Note: the PDK is modified. The flow below ran on IHP SG13G2 with a modified .lib file, in which the cells' delays, pin capacitances and power were randomly rescaled. The results are therefore not those of the original IHP SG13G2. The other PDK files (.lef, .gds, wire RC) are unchanged.

===== src/rtl/pipelined_adder.sv =====
// Carry-segmented pipelined adder/subtractor with valid/ready flow control.
// Each stage resolves one STAGE_BITS slice of the carry chain and forwards the rest.
module pipelined_adder #(
   parameter int BITWIDTH   = 32,
   parameter int STAGE_BITS = 8
) (
   input  logic                clk,
   input  logic                rst,
   input  logic                in_valid,
   output logic                in_ready,
   input  logic [BITWIDTH-1:0] bits_a,
   input  logic [BITWIDTH-1:0] bits_b,
   input  logic                carry_in,
   input  logic                sub,
   output logic                out_valid,
   input  logic                out_ready,
   output logic [BITWIDTH-1:0] sum,
   output logic                carry_out,
   output logic                overflow
);

   localparam int NUM_STAGES = (BITWIDTH + STAGE_BITS - 1) / STAGE_BITS;

   logic [BITWIDTH-1:0] b_eff;
   logic                c0;

   assign b_eff = sub ? ~bits_b : bits_b;
   assign c0    = carry_in ^ sub;

   for (genvar gi = 0; gi < NUM_STAGES; gi++) begin : g_stage
      localparam int LO = gi * STAGE_BITS;
      localparam int HI = (LO + STAGE_BITS >= BITWIDTH) ? BITWIDTH - 1 : LO + STAGE_BITS - 1;
      localparam int W  = HI - LO + 1;
      localparam int UP = BITWIDTH - LO;

      // Operand bits still unresolved on entry, right-aligned so bit 0 is slice bit 0.
      logic [UP-1:0] a_in;
      logic [UP-1:0] b_in;
      logic          c_in;
      logic          v_in;
      logic          ready_nxt;
      logic          stage_ready;
      logic          load;
      logic [W:0]    slice_sum;
      logic [HI:0]   sum_next;
      logic          v_reg;
      logic          carry_reg;
      logic [HI:0]   sum_reg;

      if (gi == 0) begin : g_head
         assign a_in     = bits_a;
         assign b_in     = b_eff;
         assign c_in     = c0;
         assign v_in     = in_valid;
         assign sum_next = slice_sum[W-1:0];
      end else begin : g_tail
         assign a_in     = g_stage[gi-1].g_mid.a_rem_reg;
         assign b_in     = g_stage[gi-1].g_mid.b_rem_reg;
         assign c_in     = g_stage[gi-1].carry_reg;
         assign v_in     = g_stage[gi-1].v_reg;
         assign sum_next = {slice_sum[W-1:0], g_stage[gi-1].sum_reg};
      end

      assign stage_ready = !v_reg || ready_nxt;
      assign load        = stage_ready && v_in;
      assign slice_sum   = {1'b0, a_in[W-1:0]} + {1'b0, b_in[W-1:0]} + {{W{1'b0}}, c_in};

      always_ff @(posedge clk or posedge rst) begin
         if (rst) begin
            v_reg     <= 1'b0;
            carry_reg <= 1'b0;
            sum_reg   <= '0;
         end else begin
            if (stage_ready) begin
               v_reg <= v_in;
            end
            if (load) begin
               carry_reg <= slice_sum[W];
               sum_reg   <= sum_next;
            end
         end
      end

      if (gi < NUM_STAGES - 1) begin : g_mid
         logic [BITWIDTH-HI-2:0] a_rem_reg;
         logic [BITWIDTH-HI-2:0] b_rem_reg;

         assign ready_nxt = g_stage[gi+1].stage_ready;

         always_ff @(posedge clk or posedge rst) begin
            if (rst) begin
               a_rem_reg <= '0;
               b_rem_reg <= '0;
            end else if (load) begin
               a_rem_reg <= a_in[UP-1:W];
               b_rem_reg <= b_in[UP-1:W];
            end
         end
      end else begin : g_last
         logic ovf_reg;

         assign ready_nxt = out_ready;

         // Top slice holds the true MSBs of A and B', so signed overflow is decided here.
         always_ff @(posedge clk or posedge rst) begin
            if (rst) begin
               ovf_reg <= 1'b0;
            end else if (load) begin
               ovf_reg <= (a_in[W-1] == b_in[W-1]) && (slice_sum[W-1] != a_in[W-1]);
            end
         end
      end
   end

   assign in_ready  = g_stage[0].stage_ready;
   assign out_valid = g_stage[NUM_STAGES-1].v_reg;
   assign sum       = g_stage[NUM_STAGES-1].sum_reg;
   assign carry_out = g_stage[NUM_STAGES-1].carry_reg;
   assign overflow  = g_stage[NUM_STAGES-1].g_last.ovf_reg;

endmodule


===== config.mk =====
export PLATFORM = ihp-sg13g2
export DESIGN_NAME = pipelined_adder
export DESIGN_NICKNAME = d
export VERILOG_FILES = /design/src/rtl/pipelined_adder.sv
export SDC_FILE = /design/constraint.sdc
export NUM_CORES = 1
export LEC_CHECK = 0
export ABC_AREA = 1
export BUFFER_PORTS_ARGS = -buffer_cell sg13g2_buf_2
export CAP_MARGIN = 40
export CORE_ASPECT_RATIO = 0.8
export CORE_MARGIN = 20
export CORE_UTILIZATION = 55
export DETAILED_ROUTE_END_ITERATION = 16
export LIB_FILES = /design/modified/sg13g2_stdcell_typ_1p20V_25C.lib
export PLACE_DENSITY = 0.83
export SYNTH_ARGS = -nofsm -noshare
export SYNTH_HDL_FRONTEND = slang
export SYNTH_SLANG_ARGS = --single-unit

===== constraint.sdc =====
create_clock -name clk -period 6.3 [get_ports clk]
set_clock_uncertainty 0.15 [all_clocks]
set_input_delay 0.945 -clock clk [delete_from_list [all_inputs] [get_ports clk]]
set_output_delay 0.945 -clock clk [all_outputs]
set_load 0.01 [all_outputs]

===== ihp-sg13g2_excerpts/config.mk =====
# From ihp-sg13g2/config.mk (excerpt)
# The design's config.mk overrides what is set with ?=.
export DONT_USE_CELLS += \
sg13g2_lgcp_1 \
sg13g2_sighold \
sg13g2_slgcp_1 \
sg13g2_dfrbp_2
export MIN_ROUTING_LAYER    ?= Metal2
export MAX_ROUTING_LAYER    ?= Metal5

===== ihp-sg13g2_excerpts/tech.lef =====
# From ihp-sg13g2/lef/sg13g2_tech.lef (excerpt)
LAYER Metal2
  TYPE ROUTING ;
  DIRECTION VERTICAL ;
  PITCH 0.48 ;
  WIDTH 0.20 ;
END Metal2
LAYER Metal3
  TYPE ROUTING ;
  DIRECTION HORIZONTAL ;
  PITCH 0.42 ;
  WIDTH 0.20 ;
END Metal3
LAYER Metal4
  TYPE ROUTING ;
  DIRECTION VERTICAL ;
  PITCH 0.48 ;
  WIDTH 0.20 ;
END Metal4
LAYER Metal5
  TYPE ROUTING ;
  DIRECTION HORIZONTAL ;
  PITCH 0.42 ;
  WIDTH 0.20 ;
END Metal5
# From ihp-sg13g2/lef/sg13g2_stdcell.lef (excerpt)
SITE CoreSite
  CLASS CORE ;
  SIZE 0.48 BY 3.78 ;
END CoreSite

===== ihp-sg13g2_excerpts/setRC.tcl =====
# From ihp-sg13g2/setRC.tcl (excerpt)
# kohm/um and pF/um, for estimates until the routed wires are extracted.
set_layer_rc -layer Metal2 -resistance 2.53519E-03 -capacitance 1.69121E-04
set_layer_rc -layer Metal3 -resistance 1.54329E-03 -capacitance 1.82832E-04
set_layer_rc -layer Metal4 -resistance 6.31424E-04 -capacitance 1.66454E-04
set_layer_rc -layer Metal5 -resistance 6.84051E-04 -capacitance 8.57431E-05
set_wire_rc -signal -resistance 2.07259E-03 -capacitance 1.73072E-04
set_wire_rc -clock -resistance 2.48603E-03 -capacitance 1.44812E-04

===== ihp-sg13g2_excerpts/modified/cells.lib =====
/* modified .lib: these are not the original PDK's values */
/* An excerpt, not the whole library; the values are the modified ones that the flow read. It holds,
   for a selection of cell families, the type with the most instances after synthesis of run 1. Some
   cells of the worst setup path after synthesis of run 1 are included. Some of that path's arcs
   have their delay table, with only the index points near the path's slews and loads. The other
   tables are samples, cut to their first index points. Other cells, attributes and tables are
   omitted. */
/* /design/modified/sg13g2_stdcell_typ_1p20V_25C.lib (modified) */
library (sg13g2_stdcell_typ_1p20V_25C) {
  delay_model : table_lookup;
  capacitive_load_unit (1,pf);
  leakage_power_unit : "1pW";
  time_unit : "1ns";
  voltage_unit : "1V";
  input_threshold_pct_fall : 50;
  input_threshold_pct_rise : 50;
  nom_voltage : 1.2;
  output_threshold_pct_fall : 50;
  output_threshold_pct_rise : 50;
  slew_lower_threshold_pct_fall : 20;
  slew_lower_threshold_pct_rise : 20;
  slew_upper_threshold_pct_fall : 80;
  slew_upper_threshold_pct_rise : 80;
  power_lut_template (POWER_7x7ds1) {
    variable_1 : input_transition_time;
    variable_2 : total_output_net_capacitance;
  }
  lu_table_template (TIMING_DELAY_7x7ds1) {
    variable_1 : input_net_transition;
    variable_2 : total_output_net_capacitance;
  }
  power_lut_template (passive_POWER_7x1ds1) {
    variable_1 : input_transition_time;
  }
  cell (sg13g2_a21oi_1) {
    area : 9.072;
    cell_leakage_power : 152.254;
    pin (Y) {
      direction : "output";
      function : "!((A1*A2)+B1)";
      max_capacitance : 0.3;
      timing () {
        related_pin : "A1";
        timing_sense : negative_unate;
        timing_type : combinational;
        cell_rise (TIMING_DELAY_7x7ds1) {
          index_1 ("0.0186, 0.0966, 0.174");
          index_2 ("0.001, 0.0234, 0.039");
          values ( \
            "0.0525394, 0.200147, 0.300984", \
            "0.0813655, 0.236501, 0.337813", \
            "0.097145, 0.267066, 0.369667" \
          );
        }
      }
    }
    pin (A1) {
      direction : "input";
      capacitance : 0.00204947;
    }
    pin (A2) {
      direction : "input";
      capacitance : 0.00207365;
    }
    pin (B1) {
      direction : "input";
      capacitance : 0.00195724;
    }
  }
  cell (sg13g2_and3_1) {
    area : 12.7008;
    cell_leakage_power : 186.261;
    pin (X) {
      direction : "output";
      function : "(A*B*C)";
      max_capacitance : 0.3;
      timing () {
        related_pin : "A";
        timing_sense : positive_unate;
        timing_type : combinational;
        cell_rise (TIMING_DELAY_7x7ds1) {
          index_1 ("0.0186, 0.0966, 0.174");
          index_2 ("0.001, 0.0234, 0.039");
          values ( \
            "0.0800114, 0.147302, 0.186429", \
            "0.108313, 0.176058, 0.215441", \
            "0.128916, 0.198027, 0.23743" \
          );
        }
      }
    }
    pin (A) {
      direction : "input";
      capacitance : 0.00187643;
    }
    pin (B) {
      direction : "input";
      capacitance : 0.00186066;
    }
    pin (C) {
      direction : "input";
      capacitance : 0.00186664;
    }
  }
  cell (sg13g2_buf_1) {
    area : 7.2576;
    cell_leakage_power : 83.8409;
    pin (X) {
      direction : "output";
      function : "A";
      max_capacitance : 0.3;
      timing () {
        related_pin : "A";
        timing_sense : positive_unate;
        timing_type : combinational;
        cell_fall (TIMING_DELAY_7x7ds1) {
          index_1 ("0.0186, 0.0966, 0.174");
          index_2 ("0.001, 0.0234");
          values ( \
            "0.0374158, 0.0766026", \
            "0.0606917, 0.100917", \
            "0.0748489, 0.116059" \
          );
        }
      }
    }
    pin (A) {
      direction : "input";
      capacitance : 0.00208232;
    }
  }
  cell (sg13g2_dfrbpq_1) {
    area : 48.9888;
    cell_leakage_power : 592.199;
    pin (Q) {
      direction : "output";
      function : "IQ";
      max_capacitance : 0.3;
      timing () {
        related_pin : "CLK";
        timing_sense : non_unate;
        timing_type : rising_edge;
        cell_rise (TIMING_DELAY_7x7ds1) {
          index_1 ("0.0186, 0.0966");
          index_2 ("0.001, 0.0234");
          values ( \
            "0.132865, 0.188323", \
            "0.164801, 0.220747" \
          );
        }
      }
    }
    pin (CLK) {
      direction : "input";
      capacitance : 0.00227114;
      internal_power () {
        rise_power (passive_POWER_7x1ds1) {
          index_1 ("0.0186, 0.0966");
          values ( \
            "0.00916884, 0.00884821" \
          );
        }
      }
    }
    pin (D) {
      direction : "input";
      capacitance : 0.00116409;
    }
    pin (RESET_B) {
      direction : "input";
      capacitance : 0.00417106;
    }
    ff (IQ,IQN) {
      clear : "RESET_B'";
      clocked_on : "CLK";
      next_state : "D";
    }
  }
  cell (sg13g2_inv_1) {
    area : 5.4432;
    cell_leakage_power : 76.8639;
    pin (Y) {
      direction : "output";
      function : "!(A)";
      max_capacitance : 0.3;
      timing () {
        related_pin : "A";
        timing_sense : negative_unate;
        timing_type : combinational;
        cell_rise (TIMING_DELAY_7x7ds1) {
          index_1 ("0.0186, 0.0966");
          index_2 ("0.001, 0.0234");
          values ( \
            "0.0215929, 0.0891417", \
            "0.0418251, 0.133748" \
          );
        }
      }
    }
    pin (A) {
      direction : "input";
      capacitance : 0.00252336;
    }
  }
  cell (sg13g2_mux2_1) {
    area : 18.144;
    cell_leakage_power : 204.461;
    pin (X) {
      direction : "output";
      function : "(!S*A0)+(S*A1)";
      max_capacitance : 0.3;
      timing () {
        related_pin : "A0";
        timing_sense : positive_unate;
        timing_type : combinational;
        cell_rise (TIMING_DELAY_7x7ds1) {
          index_1 ("0.0186, 0.0966, 0.174");
          index_2 ("0.001, 0.0234, 0.039");
          values ( \
            "0.0762072, 0.144328, 0.187146", \
            "0.110464, 0.178905, 0.221816", \
            "0.133775, 0.203078, 0.246127" \
          );
        }
      }
      internal_power () {
        related_pin : "S";
        rise_power (POWER_7x7ds1) {
          index_1 ("0.0186, 0.0966, 0.174");
          index_2 ("0.001, 0.0234");
          values ( \
            "0.00889523, 0.00926822", \
            "0.00880572, 0.0091598", \
            "0.00877515, 0.00905984" \
          );
        }
      }
    }
    pin (A0) {
      direction : "input";
      capacitance : 0.00216883;
    }
    pin (A1) {
      direction : "input";
      capacitance : 0.00225;
    }
    pin (S) {
      direction : "input";
      capacitance : 0.00393924;
    }
  }
  cell (sg13g2_nand2_1) {
    area : 7.2576;
    cell_leakage_power : 74.746;
    pin (Y) {
      direction : "output";
      function : "!(A*B)";
      max_capacitance : 0.3;
      timing () {
        related_pin : "A";
        timing_sense : negative_unate;
        timing_type : combinational;
        cell_fall (TIMING_DELAY_7x7ds1) {
          index_1 ("0.0186, 0.0966");
          index_2 ("0.001, 0.0234");
          values ( \
            "0.0295463, 0.121659", \
            "0.0518726, 0.162287" \
          );
        }
      }
      internal_power () {
        related_pin : "B";
        rise_power (POWER_7x7ds1) {
          index_1 ("0.0186, 0.0966");
          index_2 ("0.001, 0.0234, 0.039");
          values ( \
            "0.00126598, 0.00136173, 0.00134571", \
            "0.00116697, 0.00127338, 0.00127676" \
          );
        }
      }
    }
    pin (A) {
      direction : "input";
      capacitance : 0.00196243;
    }
    pin (B) {
      direction : "input";
      capacitance : 0.00202512;
    }
  }
  cell (sg13g2_nand3_1) {
    area : 9.072;
    pin (Y) {
      direction : "output";
      function : "!(A*B*C)";
      max_capacitance : 0.3;
      timing () {
        related_pin : "A";
        timing_sense : negative_unate;
        timing_type : combinational;
        cell_fall (TIMING_DELAY_7x7ds1) {
          index_1 ("0.0186, 0.0966");
          index_2 ("0.001, 0.0234");
          values ( \
            "0.043051, 0.176638", \
            "0.0680322, 0.212739" \
          );
        }
      }
    }
    pin (A) {
      direction : "input";
      capacitance : 0.00195824;
    }
    pin (B) {
      direction : "input";
      capacitance : 0.00204645;
    }
    pin (C) {
      direction : "input";
      capacitance : 0.00202584;
    }
  }
  cell (sg13g2_nor2_1) {
    area : 7.2576;
    cell_leakage_power : 94.5328;
    pin (Y) {
      direction : "output";
      function : "!(A+B)";
      max_capacitance : 0.3;
      timing () {
        related_pin : "B";
        timing_sense : negative_unate;
        timing_type : combinational;
        cell_rise (TIMING_DELAY_7x7ds1) {
          index_1 ("0.0186, 0.0966");
          index_2 ("0.001, 0.0234");
          values ( \
            "0.0357981, 0.169563", \
            "0.0589015, 0.20522" \
          );
        }
      }
    }
    pin (A) {
      direction : "input";
      capacitance : 0.00288865;
    }
    pin (B) {
      direction : "input";
      capacitance : 0.00277311;
    }
  }
  cell (sg13g2_o21ai_1) {
    area : 9.072;
    cell_leakage_power : 93.7136;
    pin (Y) {
      direction : "output";
      function : "!((A1+A2)*B1)";
      max_capacitance : 0.3;
      timing () {
        related_pin : "A1";
        timing_sense : negative_unate;
        timing_type : combinational;
        cell_rise (TIMING_DELAY_7x7ds1) {
          index_1 ("0.0186, 0.0966, 0.174");
          index_2 ("0.001, 0.0234, 0.039");
          values ( \
            "0.0494627, 0.165484, 0.244928", \
            "0.0705577, 0.189464, 0.269117", \
            "0.0842742, 0.209986, 0.289931" \
          );
        }
      }
    }
    pin (A1) {
      direction : "input";
      capacitance : 0.00323669;
    }
    pin (A2) {
      direction : "input";
      capacitance : 0.00320698;
    }
    pin (B1) {
      direction : "input";
      capacitance : 0.00308124;
    }
  }
  cell (sg13g2_or2_1) {
    area : 9.072;
    cell_leakage_power : 136.725;
    pin (X) {
      direction : "output";
      function : "(A+B)";
      max_capacitance : 0.3;
      timing () {
        related_pin : "A";
        timing_sense : positive_unate;
        timing_type : combinational;
        cell_rise (TIMING_DELAY_7x7ds1) {
          index_1 ("0.0186, 0.0966");
          index_2 ("0.001, 0.0234, 0.039");
          values ( \
            "0.05073, 0.110107, 0.149197", \
            "0.0841774, 0.144025, 0.183163" \
          );
        }
      }
    }
    pin (A) {
      direction : "input";
      capacitance : 0.00214781;
    }
    pin (B) {
      direction : "input";
      capacitance : 0.00199849;
    }
  }
  cell (sg13g2_xnor2_1) {
    area : 14.5152;
    cell_leakage_power : 167.5;
    pin (Y) {
      direction : "output";
      function : "!(A^B)";
      max_capacitance : 0.3;
      timing () {
        related_pin : "A";
        timing_sense : non_unate;
        timing_type : combinational;
        cell_rise (TIMING_DELAY_7x7ds1) {
          index_1 ("0.0186, 0.0966");
          index_2 ("0.001, 0.0234, 0.039");
          values ( \
            "0.0663632, 0.227426, 0.337143", \
            "0.0999641, 0.266671, 0.376832" \
          );
        }
      }
    }
    pin (A) {
      direction : "input";
      capacitance : 0.00483474;
    }
    pin (B) {
      direction : "input";
      capacitance : 0.00437595;
    }
  }
}

(results with the modified .lib)
Cells and area after synthesis of run 1, for the excerpt's cell types:

Instances and area
* dfrbpq_1: number 185, total area 9062.9 um^2
* nand2_1: number 171, total area 1241.0 um^2
* o21ai_1: number 109, total area 988.8 um^2
* mux2_1: number 75, total area 1360.8 um^2
* inv_1: number 44, total area 239.5 um^2
* xnor2_1: number 40, total area 580.6 um^2
* buf_1: number 31, total area 225.0 um^2
* nor2_1: number 24, total area 174.2 um^2
* nand3_1: number 11, total area 99.8 um^2
* a21oi_1: number 6, total area 54.4 um^2
* and3_1: number 1, total area 12.7 um^2
* or2_1: number 1, total area 9.1 um^2
* other types (9): number 86, total area 1085.0 um^2
* total: number 784, total area 15133.9 um^2

Slew, load and delay along the worst setup path after synthesis of run 1:

OpenSTA, ideal clock, no wires.

* path type: in2out
* arrival at the input port: 0.9450 ns

Arcs
* inv_1: timing arc A -> Y, edges fall -> rise, input slew 0.0000 ns, load capacitance 0.0040 pF, cell delay 0.0250 ns
* nand3_1: timing arc A -> Y, edges rise -> fall, input slew 0.0216 ns, load capacitance 0.0021 pF, cell delay 0.0503 ns
* buf_1: timing arc A -> X, edges fall -> fall, input slew 0.0440 ns, load capacitance 0.0096 pF, cell delay 0.0602 ns
* nor2_1: timing arc B -> Y, edges fall -> rise, input slew 0.0284 ns, load capacitance 0.0048 pF, cell delay 0.0619 ns
* nand2_1: timing arc A -> Y, edges rise -> fall, input slew 0.0605 ns, load capacitance 0.0139 pF, cell delay 0.1002 ns

* arrival: 1.2425 ns
* data required time: 5.2050 ns
* path slack: 3.9625 ns

(results with the modified .lib)
==> results.json, run 1 <==
{
  "synth_nets": 854,
  "hp-class": "reg -> reg",
  "layout-drive-gt1-share_pct": 21.0,
  "chipWidth_um": 225,
  "post-route-min-period_ns": 2.66,
  "finalNetCount": 1049,
  "vias_per_cell": 5.82,
  "diodes": 0,
  "violations": "max-fanout violations",
  "crit_family": "simple AND/OR/NAND/NOR gates",
  "drv_fanout": 1,
  "end_kind": "output pin",
  "clock_sinks": 185,
  "max_freq_ghz": 0.375,
  "cts_made_buffers": 49,
  "critPathMaxStageDelay_ns": 0.19,
  "initial_core_util_pct": 56.9,
  "dieArea_um2": 42500,
  "seq_power_share_pct": 50.1,
  "yosys_warnings": 1,
  "cts_resized": 0,
  "drtIter0Drc": 293,
  "syn_area_um2": 15100,
  "crit_fanout": 4,
  "hold_buffers": 0,
  "critical-path-slowest-cell": "nand3_1",
  "detailroute.via_count": 5722,
  "crit_chain": "buf_2 -> inv_1 -> nand3_1 -> nor2_1 -> nand2_1 -> buf_2",
  "p_int_mw": 2.95,
  "cp.depth": 6,
  "grt.total_usage_pct": 8.31,
  "worst_pin_slew_ns": 0.248,
  "wl_per_cell_um": 26.5,
  "p_total_mw": 3.76,
  "htreeDepth": 5,
  "switchingPower_mw": 0.808,
  "period_share_pct": 42.3,
  "cp.required_ns": 5.20,
  "synth_seq_cells": 185,
  "reg2reg_slack_ns": 4.57,
  "synth_cell_type_count": 21,
  "first_global_vias": 6113,
  "port_buffers": 105,
  "avgSynthCellArea_um2": 19.3,
  "worst_ir_drop_vdd_mv": 2.80,
  "pwr-share-clk_pct": 31.9,
  "min_from": "sum[27]",
  "drc_errors": 0,
  "hold-path-cell-count": 2,
  "p_per_area_nw_per_um2": 210,
  "pwr-share-comb_pct": 18.0,
  "boundaryPins": 106,
  "switching_share_pct": 21.5,
  "grt_max_degree": 17,
  "syn_inst": 784,
  "postCtsSetupBuffers": 0,
  "tritoncts": "done",
  "status": "finished, violations left",
  "p_leak_nw": 599,
  "rsz0062_at_grt": "false",
  "clock_latency_ns": 0.24,
  "final_common_cell": "dfrbpq_1",
  "grt_overflow_total": 0,
  "clock_path_buffers": 3,
  "finalInstanceArea_um2": 17900,
  "cp.buffers_inverters": 3,
  "first_pass_iters": 4,
  "arrival_ns": 1.57,
  "antenna_found_initial": 0,
  "cpMostUsedCell": "buf_2",
  "layout_common_cells": "185 x dfrbpq_1, 171 x nand2_1, 112 x buf_2",
  "crit_type": "in -> out",
  "r2r-start": "out_valid",
  "crit_path_start_kind": "input pin",
  "core_um2": 26600,
  "die_h_um": 188,
  "max_slew_margin_pct": 90.1,
  "root_buffer": "buf_8",
  "postRouteAntennaNets": 0,
  "finalSetupTns_ns": 0,
  "place.gp.congestion": 0.540,
  "maxCapViolations": 0,
  "grt_pass1_wl_mm": 40.8,
  "syn_to_final_growth_pct": 18.0,
  "fin_hold_ws_ns": 0.0812,
  "wl_mm": 26.1,
  "setup_viol": 0,
  "hold_viol_final": 0,
  "slew_violations": 0,
  "n_tap_cell": 0,
  "placed_area_um2": 16300,
  "synth_seq_area_share_pct": 59.9,
  "r2r_end": "g_stage[0].g_mid.a_rem_reg[5]",
  "reg2regPathDepth": 10,
  "place_hpwl_mm": 18.6,
  "rows": 38,
  "min_to": "sum[27]",
  "cts.clk_slew.worst_paths_ns": 0.02
}
[kinds of logic (layout without fill, tap and decap cells)]
| group | Yosys count | after routing | share of synthesized area (%) |
|---|---|---|---|
| AND/OR/NAND/NOR | 258 | 258 | 13.7 |
| buffers and inverters | 82 | 282 | 3.94 |
| AO/OA/AOI/OAI | 115 | 115 | 6.89 |
| multiplexers | 75 | 75 | 8.99 |
| XOR/XNOR | 69 | 69 | 6.62 |
| flip-flops | 185 | 185 | 59.9 |
[synth_stat cells, drive strengths merged]
master | number | share of area, %
xor2 | 29 | 2.8
mux2 | 75 | 9.0
nand2 | 214 | 11
or2 | 1 | 0.060
dfrbpq | 185 | 60
o21ai | 109 | 6.5
xnor2 | 40 | 3.8
nor2 | 24 | 1.2
nor2b | 4 | 0.24
a21oi | 6 | 0.36
buf | 35 | 2.2
nand2b | 3 | 0.18
and3 | 1 | 0.084
inv | 47 | 1.8
nand3 | 11 | 0.66
[power by group through the flow]
stage	Clock (mW)	Sequential, mW	Combinational, mW
final	1.20	1.88	0.677
after global placement	0	1.88	0.639
after floorplan	0	1.87	0.439
after global routing	1.26	1.91	0.763
after CTS	1.21	1.89	0.686
after detailed placement	0	1.88	0.664
[stage by stage]
step                      utilization, %  cells  setup slack [ns]
after global placement              61.2    928              3.68
after CTS                           67.1    984              3.62
final                               67.1    984              3.64
after floorplan                        -    784              2.39
after detailed placement            61.2    928              3.64
after global routing                67.1    984              3.52
[cell type report]
cell class,count,area (µm²)
Sequential cell,185,9060
Fill cell,1148,8750
Multi-Input combinational cell,517,5470
Clock buffer,56,1570
Timing Repair Buffer,179,1490
Inverter,47,265
[tightest hold or removal path, stage by stage (launching register included)]
cell	delay, ns
dfrbpq_1	0.14
nand2_1	0.04
o21ai_1	0.03
[how the worst max path moves through the flow]
stage,startpoint,endpoint,slack [ns]
after floorplan,rst,carry_out,2.39
after global placement,out_ready,in_ready,3.68
after detailed placement,out_ready,in_ready,3.64
after CTS,out_ready,in_ready,3.62
after global routing,out_ready,in_ready,3.52
final,out_ready,in_ready,3.64
[per-layer routing]
metal	vias to the layer above	global-route usage, %	wire, µm
Metal5	-	0	29
Metal4	2	0	721
Metal3	86	14.0	12200
Metal2	2549	19.9	13200
Metal1	3085	-	-
Power figures use the tool's default switching activity.
==> run 2: changes to the inputs <==
--- a/config.mk
+++ b/config.mk
@@ -5,7 +5,7 @@
 export SDC_FILE = /design/constraint.sdc
 export NUM_CORES = 1
 export LEC_CHECK = 0
-export ABC_AREA = 1
+export ABC_AREA = 0
 export BUFFER_PORTS_ARGS = -buffer_cell sg13g2_buf_2
 export CAP_MARGIN = 40
 export CORE_ASPECT_RATIO = 0.8
@@ -13,7 +13,7 @@
 export CORE_UTILIZATION = 55
 export DETAILED_ROUTE_END_ITERATION = 16
 export LIB_FILES = /design/modified/sg13g2_stdcell_typ_1p20V_25C.lib
-export PLACE_DENSITY = 0.83
+export PLACE_DENSITY = 0.82
 export SYNTH_ARGS = -nofsm -noshare
 export SYNTH_HDL_FRONTEND = slang
 export SYNTH_SLANG_ARGS = --single-unit
==> constraint.sdc (replaced) <==
create_clock -name clk -period 2.55 [get_ports clk]
set_clock_uncertainty 0.15 [all_clocks]
set_input_delay 0.3825 -clock clk [delete_from_list [all_inputs] [get_ports clk]]
set_output_delay 0.3825 -clock clk [all_outputs]
set_load 0.01 [all_outputs]
(results with the modified .lib)
==> results.json, run 2 <==
{
  "finalNetCount": 1044,
  "post-route-min-period_ns": 1.51,
  "drc_errors": 0,
  "boundaryPins": 106,
  "drv_fanout": 1,
  "wl_metal4_um": 182,
  "p_leak_nw": 634,
  "min_to": "g_stage[2].sum_reg[19]",
  "grt_max_degree": 17,
  "grt_pass1_wl_mm": 40.7,
  "n_tap_cell": 0,
  "finalSetupTns_ns": 0,
  "root_buffer": "buf_8",
  "hold_viol_final": 0,
  "synth.most_common_cell": "dfrbpq_1",
  "place.gp.congestion": 0.516,
  "die_h_um": 193,
  "reg2reg_slack_ns": 1.04,
  "hold-path-cell-count": 2,
  "crit_fanout": 5,
  "yosysTopAreaCellShare_pct": 56.0,
  "synth_seq_area_share_pct": 56.0,
  "initial_core_util_pct": 57.4,
  "hold_buffers": 0,
  "r2r_end": "overflow",
  "rows": 39,
  "period_share_pct": 59.1,
  "syn_inst": 798,
  "reg2regPathDepth": 7,
  "yosys_warnings": 1,
  "syn_area_um2": 16200,
  "min_from": "g_stage[2].sum_reg[19]",
  "chipWidth_um": 232,
  "layout_common_cells": "185 x dfrbpq_1, 118 x mux2_1, 112 x buf_2",
  "max_slew_margin_pct": 86.3,
  "end_kind": "flip-flop",
  "hp-class": "reg -> reg",
  "synth_common_cells": "185 x dfrbpq_1, 118 x mux2_1, 95 x nand2_1",
  "cts_resized": 0,
  "synth_seq_cells": 185,
  "maxCapViolations": 0,
  "detailroute.via_count": 5879,
  "dieArea_um2": 44900,
  "slew_violations": 0,
  "clock_latency_ns": 0.24,
  "max_freq_ghz": 0.664,
  "cts_made_buffers": 49,
  "wl_metal3_mm": 11.3,
  "cp.required_ns": 2.53,
  "layout.area.seq_um2": 9060,
  "crit_type": "reg -> reg",
  "avgSynthCellArea_um2": 20.3,
  "crit_path_start_kind": "flip-flop",
  "port_buffers": 105,
  "final_common_cell": "dfrbpq_1",
  "grt.total_usage_pct": 7.73,
  "top_layer": "Metal4",
  "fin_hold_ws_ns": 0.0765,
  "cts.clk_slew.worst_paths_ns": 0.02,
  "setup_viol": 0,
  "wl_per_cell_um": 26.2,
  "clock_path_buffers": 3,
  "grt_overflow_total": 0,
  "place_hpwl_mm": 19.6,
  "vias_per_cell": 6.01,
  "drtIter0Drc": 239,
  "status": "finished, violations left",
  "worst_ir_drop_vdd_mv": 3.47,
  "rsz0062_at_grt": "false",
  "clock_sinks": 185,
  "arrival_ns": 1.48,
  "violations": "max-fanout violations",
  "synth_cell_type_count": 38,
  "worst_pin_slew_ns": 0.343,
  "metal2_length_mm": 14.2,
  "first_global_vias": 6216,
  "synth_nets": 868,
  "synth.area.top_cells": "dfrbpq_1 56%, mux2_1 13%, xnor2_1 5.6%",
  "ys.flop_type": "dfrbpq_1",
  "multi_input_area_um2": 6520,
  "core_um2": 28200,
  "yosysTopAreaCell": "dfrbpq_1",
  "postRouteAntennaNets": 0,
  "postCtsSetupBuffers": 0,
  "wl_mm": 25.7,
  "layout-drive-gt1-share_pct": 18.4,
  "tritoncts": "done",
  "r2r-start": "g_stage[2].g_mid.a_rem_reg[3]",
  "first_pass_iters": 4,
  "htreeDepth": 5,
  "fillers": 1305,
  "diodes": 0,
  "syn_to_final_growth_pct": 15.7,
  "antenna_found_initial": 0,
  "p_per_area_nw_per_um2": 505
}
run 2: layer usage:
metal	global-route usage [%]	up-vias
Metal3	12.3	51
Metal5	0	-
Metal2	19.5	2604
Metal1	-	3224
Metal4	0	0
run 2: layout make-up:
cell class / count / share of cell area, %
clock buffers: 56 / 8.36
inverters: 19 / 0.590
multi-input cells: 540 / 34.8
flip-flops and latches: 185 / 48.3
repair buffers: 179 / 7.95
run 2: critical path, cell delays in order (launching register included):
cell      delay, ns
dfrbpq_1       0.17
nor2_1         0.15
nor2_1         0.07
a221oi_1       0.30
nand4_1        0.18
nand3_1        0.14
mux2_1         0.19
o21ai_1        0.04
run 2: worst max path at each step:
stage | startpoint | end | slack [ns] | cells past startpoint
floorplan | rst | carry_out | 0.50 | 1
global placement | bits_b[0] | g_stage[0].sum_reg[6] | 0.94 | 8
detailed placement | sub | g_stage[0].carry_reg | 0.91 | 9
CTS | g_stage[2].g_mid.a_rem_reg[3] | overflow | 1.07 | 7
global route | g_stage[2].g_mid.a_rem_reg[3] | overflow | 0.91 | 7
finish | g_stage[2].g_mid.a_rem_reg[3] | overflow | 1.04 | 7
run 2: kinds of logic after synthesis:
family | Yosys count | synth area share (%)
flops | 185 | 56.0
xor+xnor | 89 | 7.98
mux | 119 | 13.5
compound gates | 124 | 7.49
buf+inv | 73 | 3.82
simple gates | 208 | 11.3
run 2: stage by stage:
step | worst slack, ns | power, mW | instances | util, % | area [µm²]
after floorplan | 0.496 | 5.94 | 798 | - | 16200
after global placement | 0.944 | 6.46 | 923 | 60.8 | 17200
after detailed placement | 0.914 | 6.53 | 923 | 60.8 | 17200
after CTS | 1.07 | 9.51 | 979 | 66.4 | 18700
after global routing | 0.913 | 9.91 | 979 | 66.4 | 18700
final | 1.04 | 9.46 | 979 | 66.4 | 18700
run 2: report_power, final:
part	switching (mW)	internal (mW)	total (mW)
Clock	0.806	2.15	2.96
Combinational	0.777	1.01	1.79
Sequential	0.384	4.34	4.72
Total	1.97	7.50	9.46
==> run 3: changes to the inputs <==
--- a/config.mk
+++ b/config.mk
@@ -5,12 +5,12 @@
 export SDC_FILE = /design/constraint.sdc
 export NUM_CORES = 1
 export LEC_CHECK = 0
-export ABC_AREA = 0
+export ABC_AREA = 1
 export BUFFER_PORTS_ARGS = -buffer_cell sg13g2_buf_2
 export CAP_MARGIN = 40
 export CORE_ASPECT_RATIO = 0.8
 export CORE_MARGIN = 20
-export CORE_UTILIZATION = 55
+export CORE_UTILIZATION = 52
 export DETAILED_ROUTE_END_ITERATION = 16
 export LIB_FILES = /design/modified/sg13g2_stdcell_typ_1p20V_25C.lib
 export PLACE_DENSITY = 0.82
==> constraint.sdc (replaced) <==
create_clock -name clk -period 1.3 [get_ports clk]
set_clock_uncertainty 0.15 [all_clocks]
set_input_delay 0.195 -clock clk [delete_from_list [all_inputs] [get_ports clk]]
set_output_delay 0.195 -clock clk [all_outputs]
set_load 0.01 [all_outputs]
(results with the modified .lib)
==> results.json, run 3 (same netlist as run 1, synthesis figures left out) <==
{
  "status": "finished, violations left",
  "violations": "max-fanout violations, negative setup slack",
  "end_kind": "flip-flop",
  "clock_sinks": 185,
  "max_freq_ghz": 0.734,
  "arrival_ns": 1.35,
  "place.gp.congestion": 0.504,
  "root_buffer": "buf_8",
  "rows": 39,
  "crit_path_start_kind": "flip-flop",
  "initial_core_util_pct": 53.9,
  "finalNetCount": 1188,
  "setup_viol": 8,
  "post-route-min-period_ns": 1.36,
  "maxCapViolations": 0,
  "wl_per_cell_um": 23.3,
  "chipWidth_um": 231,
  "wl_mm": 26.1,
  "boundaryPins": 106,
  "place_hpwl_mm": 18.5,
  "diodes": 0,
  "crit_fanout": 2,
  "fillers": 1219,
  "period_share_pct": 105,
  "n_tap_cell": 0,
  "cp.required_ns": 1.29,
  "postRouteAntennaNets": 0,
  "final_cell_count_no_fill": 1123,
  "syn_to_final_growth_pct": 28.8,
  "hp-class": "in -> reg",
  "drc_errors": 0,
  "finalInstanceArea_um2": 19500,
  "hold_viol_final": 0,
  "max_slew_margin_pct": 92.4,
  "detailroute.via_count": 6132,
  "grt.total_usage_pct": 7.92,
  "grt_overflow_total": 0,
  "fin_hold_ws_ns": 0.0394,
  "clock_latency_ns": 0.25,
  "drtIter0Drc": 270,
  "placed_area_um2": 16700,
  "tritoncts": "done",
  "grt_pass1_wl_mm": 40.9,
  "final_common_cell": "dfrbpq_1",
  "cts.clk_slew.worst_paths_ns": 0.02,
  "pre_cts_slack_ns": -0.179,
  "slew_violations": 0,
  "first_global_vias": 6272,
  "htreeDepth": 5,
  "cts_made_buffers": 49,
  "core_um2": 28100,
  "rsz0062_at_grt": "true",
  "first_pass_iters": 4,
  "worst_slack_ns": -0.0617,
  "dieArea_um2": 44400,
  "antenna_found_initial": 0,
  "fin_util_pct": 69.4,
  "grt_max_degree": 17,
  "drv_fanout": 1,
  "port_buffers": 105,
  "worst_ir_drop_vdd_mv": 8.91,
  "place_inst": 963,
  "worst_pin_slew_ns": 0.191,
  "crit_type": "reg -> reg",
  "clock_path_buffers": 3,
  "layout_common_cells": "183 x dfrbpq_1, 159 x nand2_1, 140 x buf_1",
  "die_h_um": 193,
  "p_leak_nw": 605,
  "vias_per_cell": 5.46,
  "p_per_area_nw_per_um2": 959,
  "layout-drive-gt1-share_pct": 22.7
}
[run 3: cell count changes in the layout (fill, tap and decap cells not counted), sizes merged, moves of 26 or more]
cell         delta
o21ai          +26
dlygate4sd3    +45
inv            +28
buf            +94
nand2         +118
mux2           -43
[run 3: through the flow]
stage	setup TNS, ns	total power, mW
5_1_grt	-1.48	19.6
2_1_floorplan	0	11.1
3_3_place_gp	-0.286	12.3
6_report	-0.172	18.7
4_1_cts	-0.0255	18.6
3_5_place_dp	-0.845	12.5
[run 3: per-layer routing]
metal	up-vias	GRT usage [%]	routed length, µm
Metal1	3373	-	-
Metal2	2660	21.6	15300
Metal3	97	11.4	10400
Metal4	2	0.0403	423
Metal5	-	0	11
[run 3: area by class of cell]
class / count / area, µm² / share of cell area, %
sequential: 185 / 9070 / 46.5
multi-input combinational: 517 / 5530 / 28.4
clock buffer: 56 / 1570 / 8.04
inverter: 47 / 272 / 1.40
timing repair buffer: 318 / 3050 / 15.6
[run 3: repair_timing]
item | in CTS | in global routing
hold buffers | 45 | 0
gates resized for setup | 7 | 17
setup buffers | 42 | 29
endpoints found under the hold margin | 45 | 0
pin swaps | 6 | 14
endpoints found under the setup margin | 8 | 54
[run 3: where the power goes]
part	switching, mW	internal [mW]	total [mW]
clock network	1.58	4.22	5.80
registers	0.577	8.48	9.06
logic	1.79	2.05	3.84
total	3.94	14.8	18.7
[run 3: path summary, 6_finish.rpt]
check	from	end	depth (start not counted)	slack (ns)
min in group asynchronous	rst	g_stage[2].sum_reg[17]	3	0.08
min reg2reg	sum[29]	sum[29]	2	0.08
max	g_stage[1].g_mid.b_rem_reg[0]	g_stage[2].sum_reg[17]	18	-0.06
min	bits_b[29]	g_stage[0].g_mid.b_rem_reg[21]	3	0.04
max in group asynchronous	rst	g_stage[0].carry_reg	5	0.62
max reg2reg	g_stage[1].g_mid.b_rem_reg[0]	g_stage[2].sum_reg[17]	18	-0.06
[run 3: critical path: stages, from the launching register on]
cell	delay, ns
dfrbpq_1	0.15
xor2_1	0.15
nand2_1	0.08
o21ai_1	0.05
nand2_2	0.07
buf_1	0.05
buf_1	0.05
buf_1	0.04
buf_1	0.05
buf_1	0.05
buf_1	0.04
buf_1	0.04
buf_1	0.04
buf_1	0.04
buf_1	0.04
buf_1	0.05
buf_1	0.05
nand2_2	0.03
o21ai_1	0.03
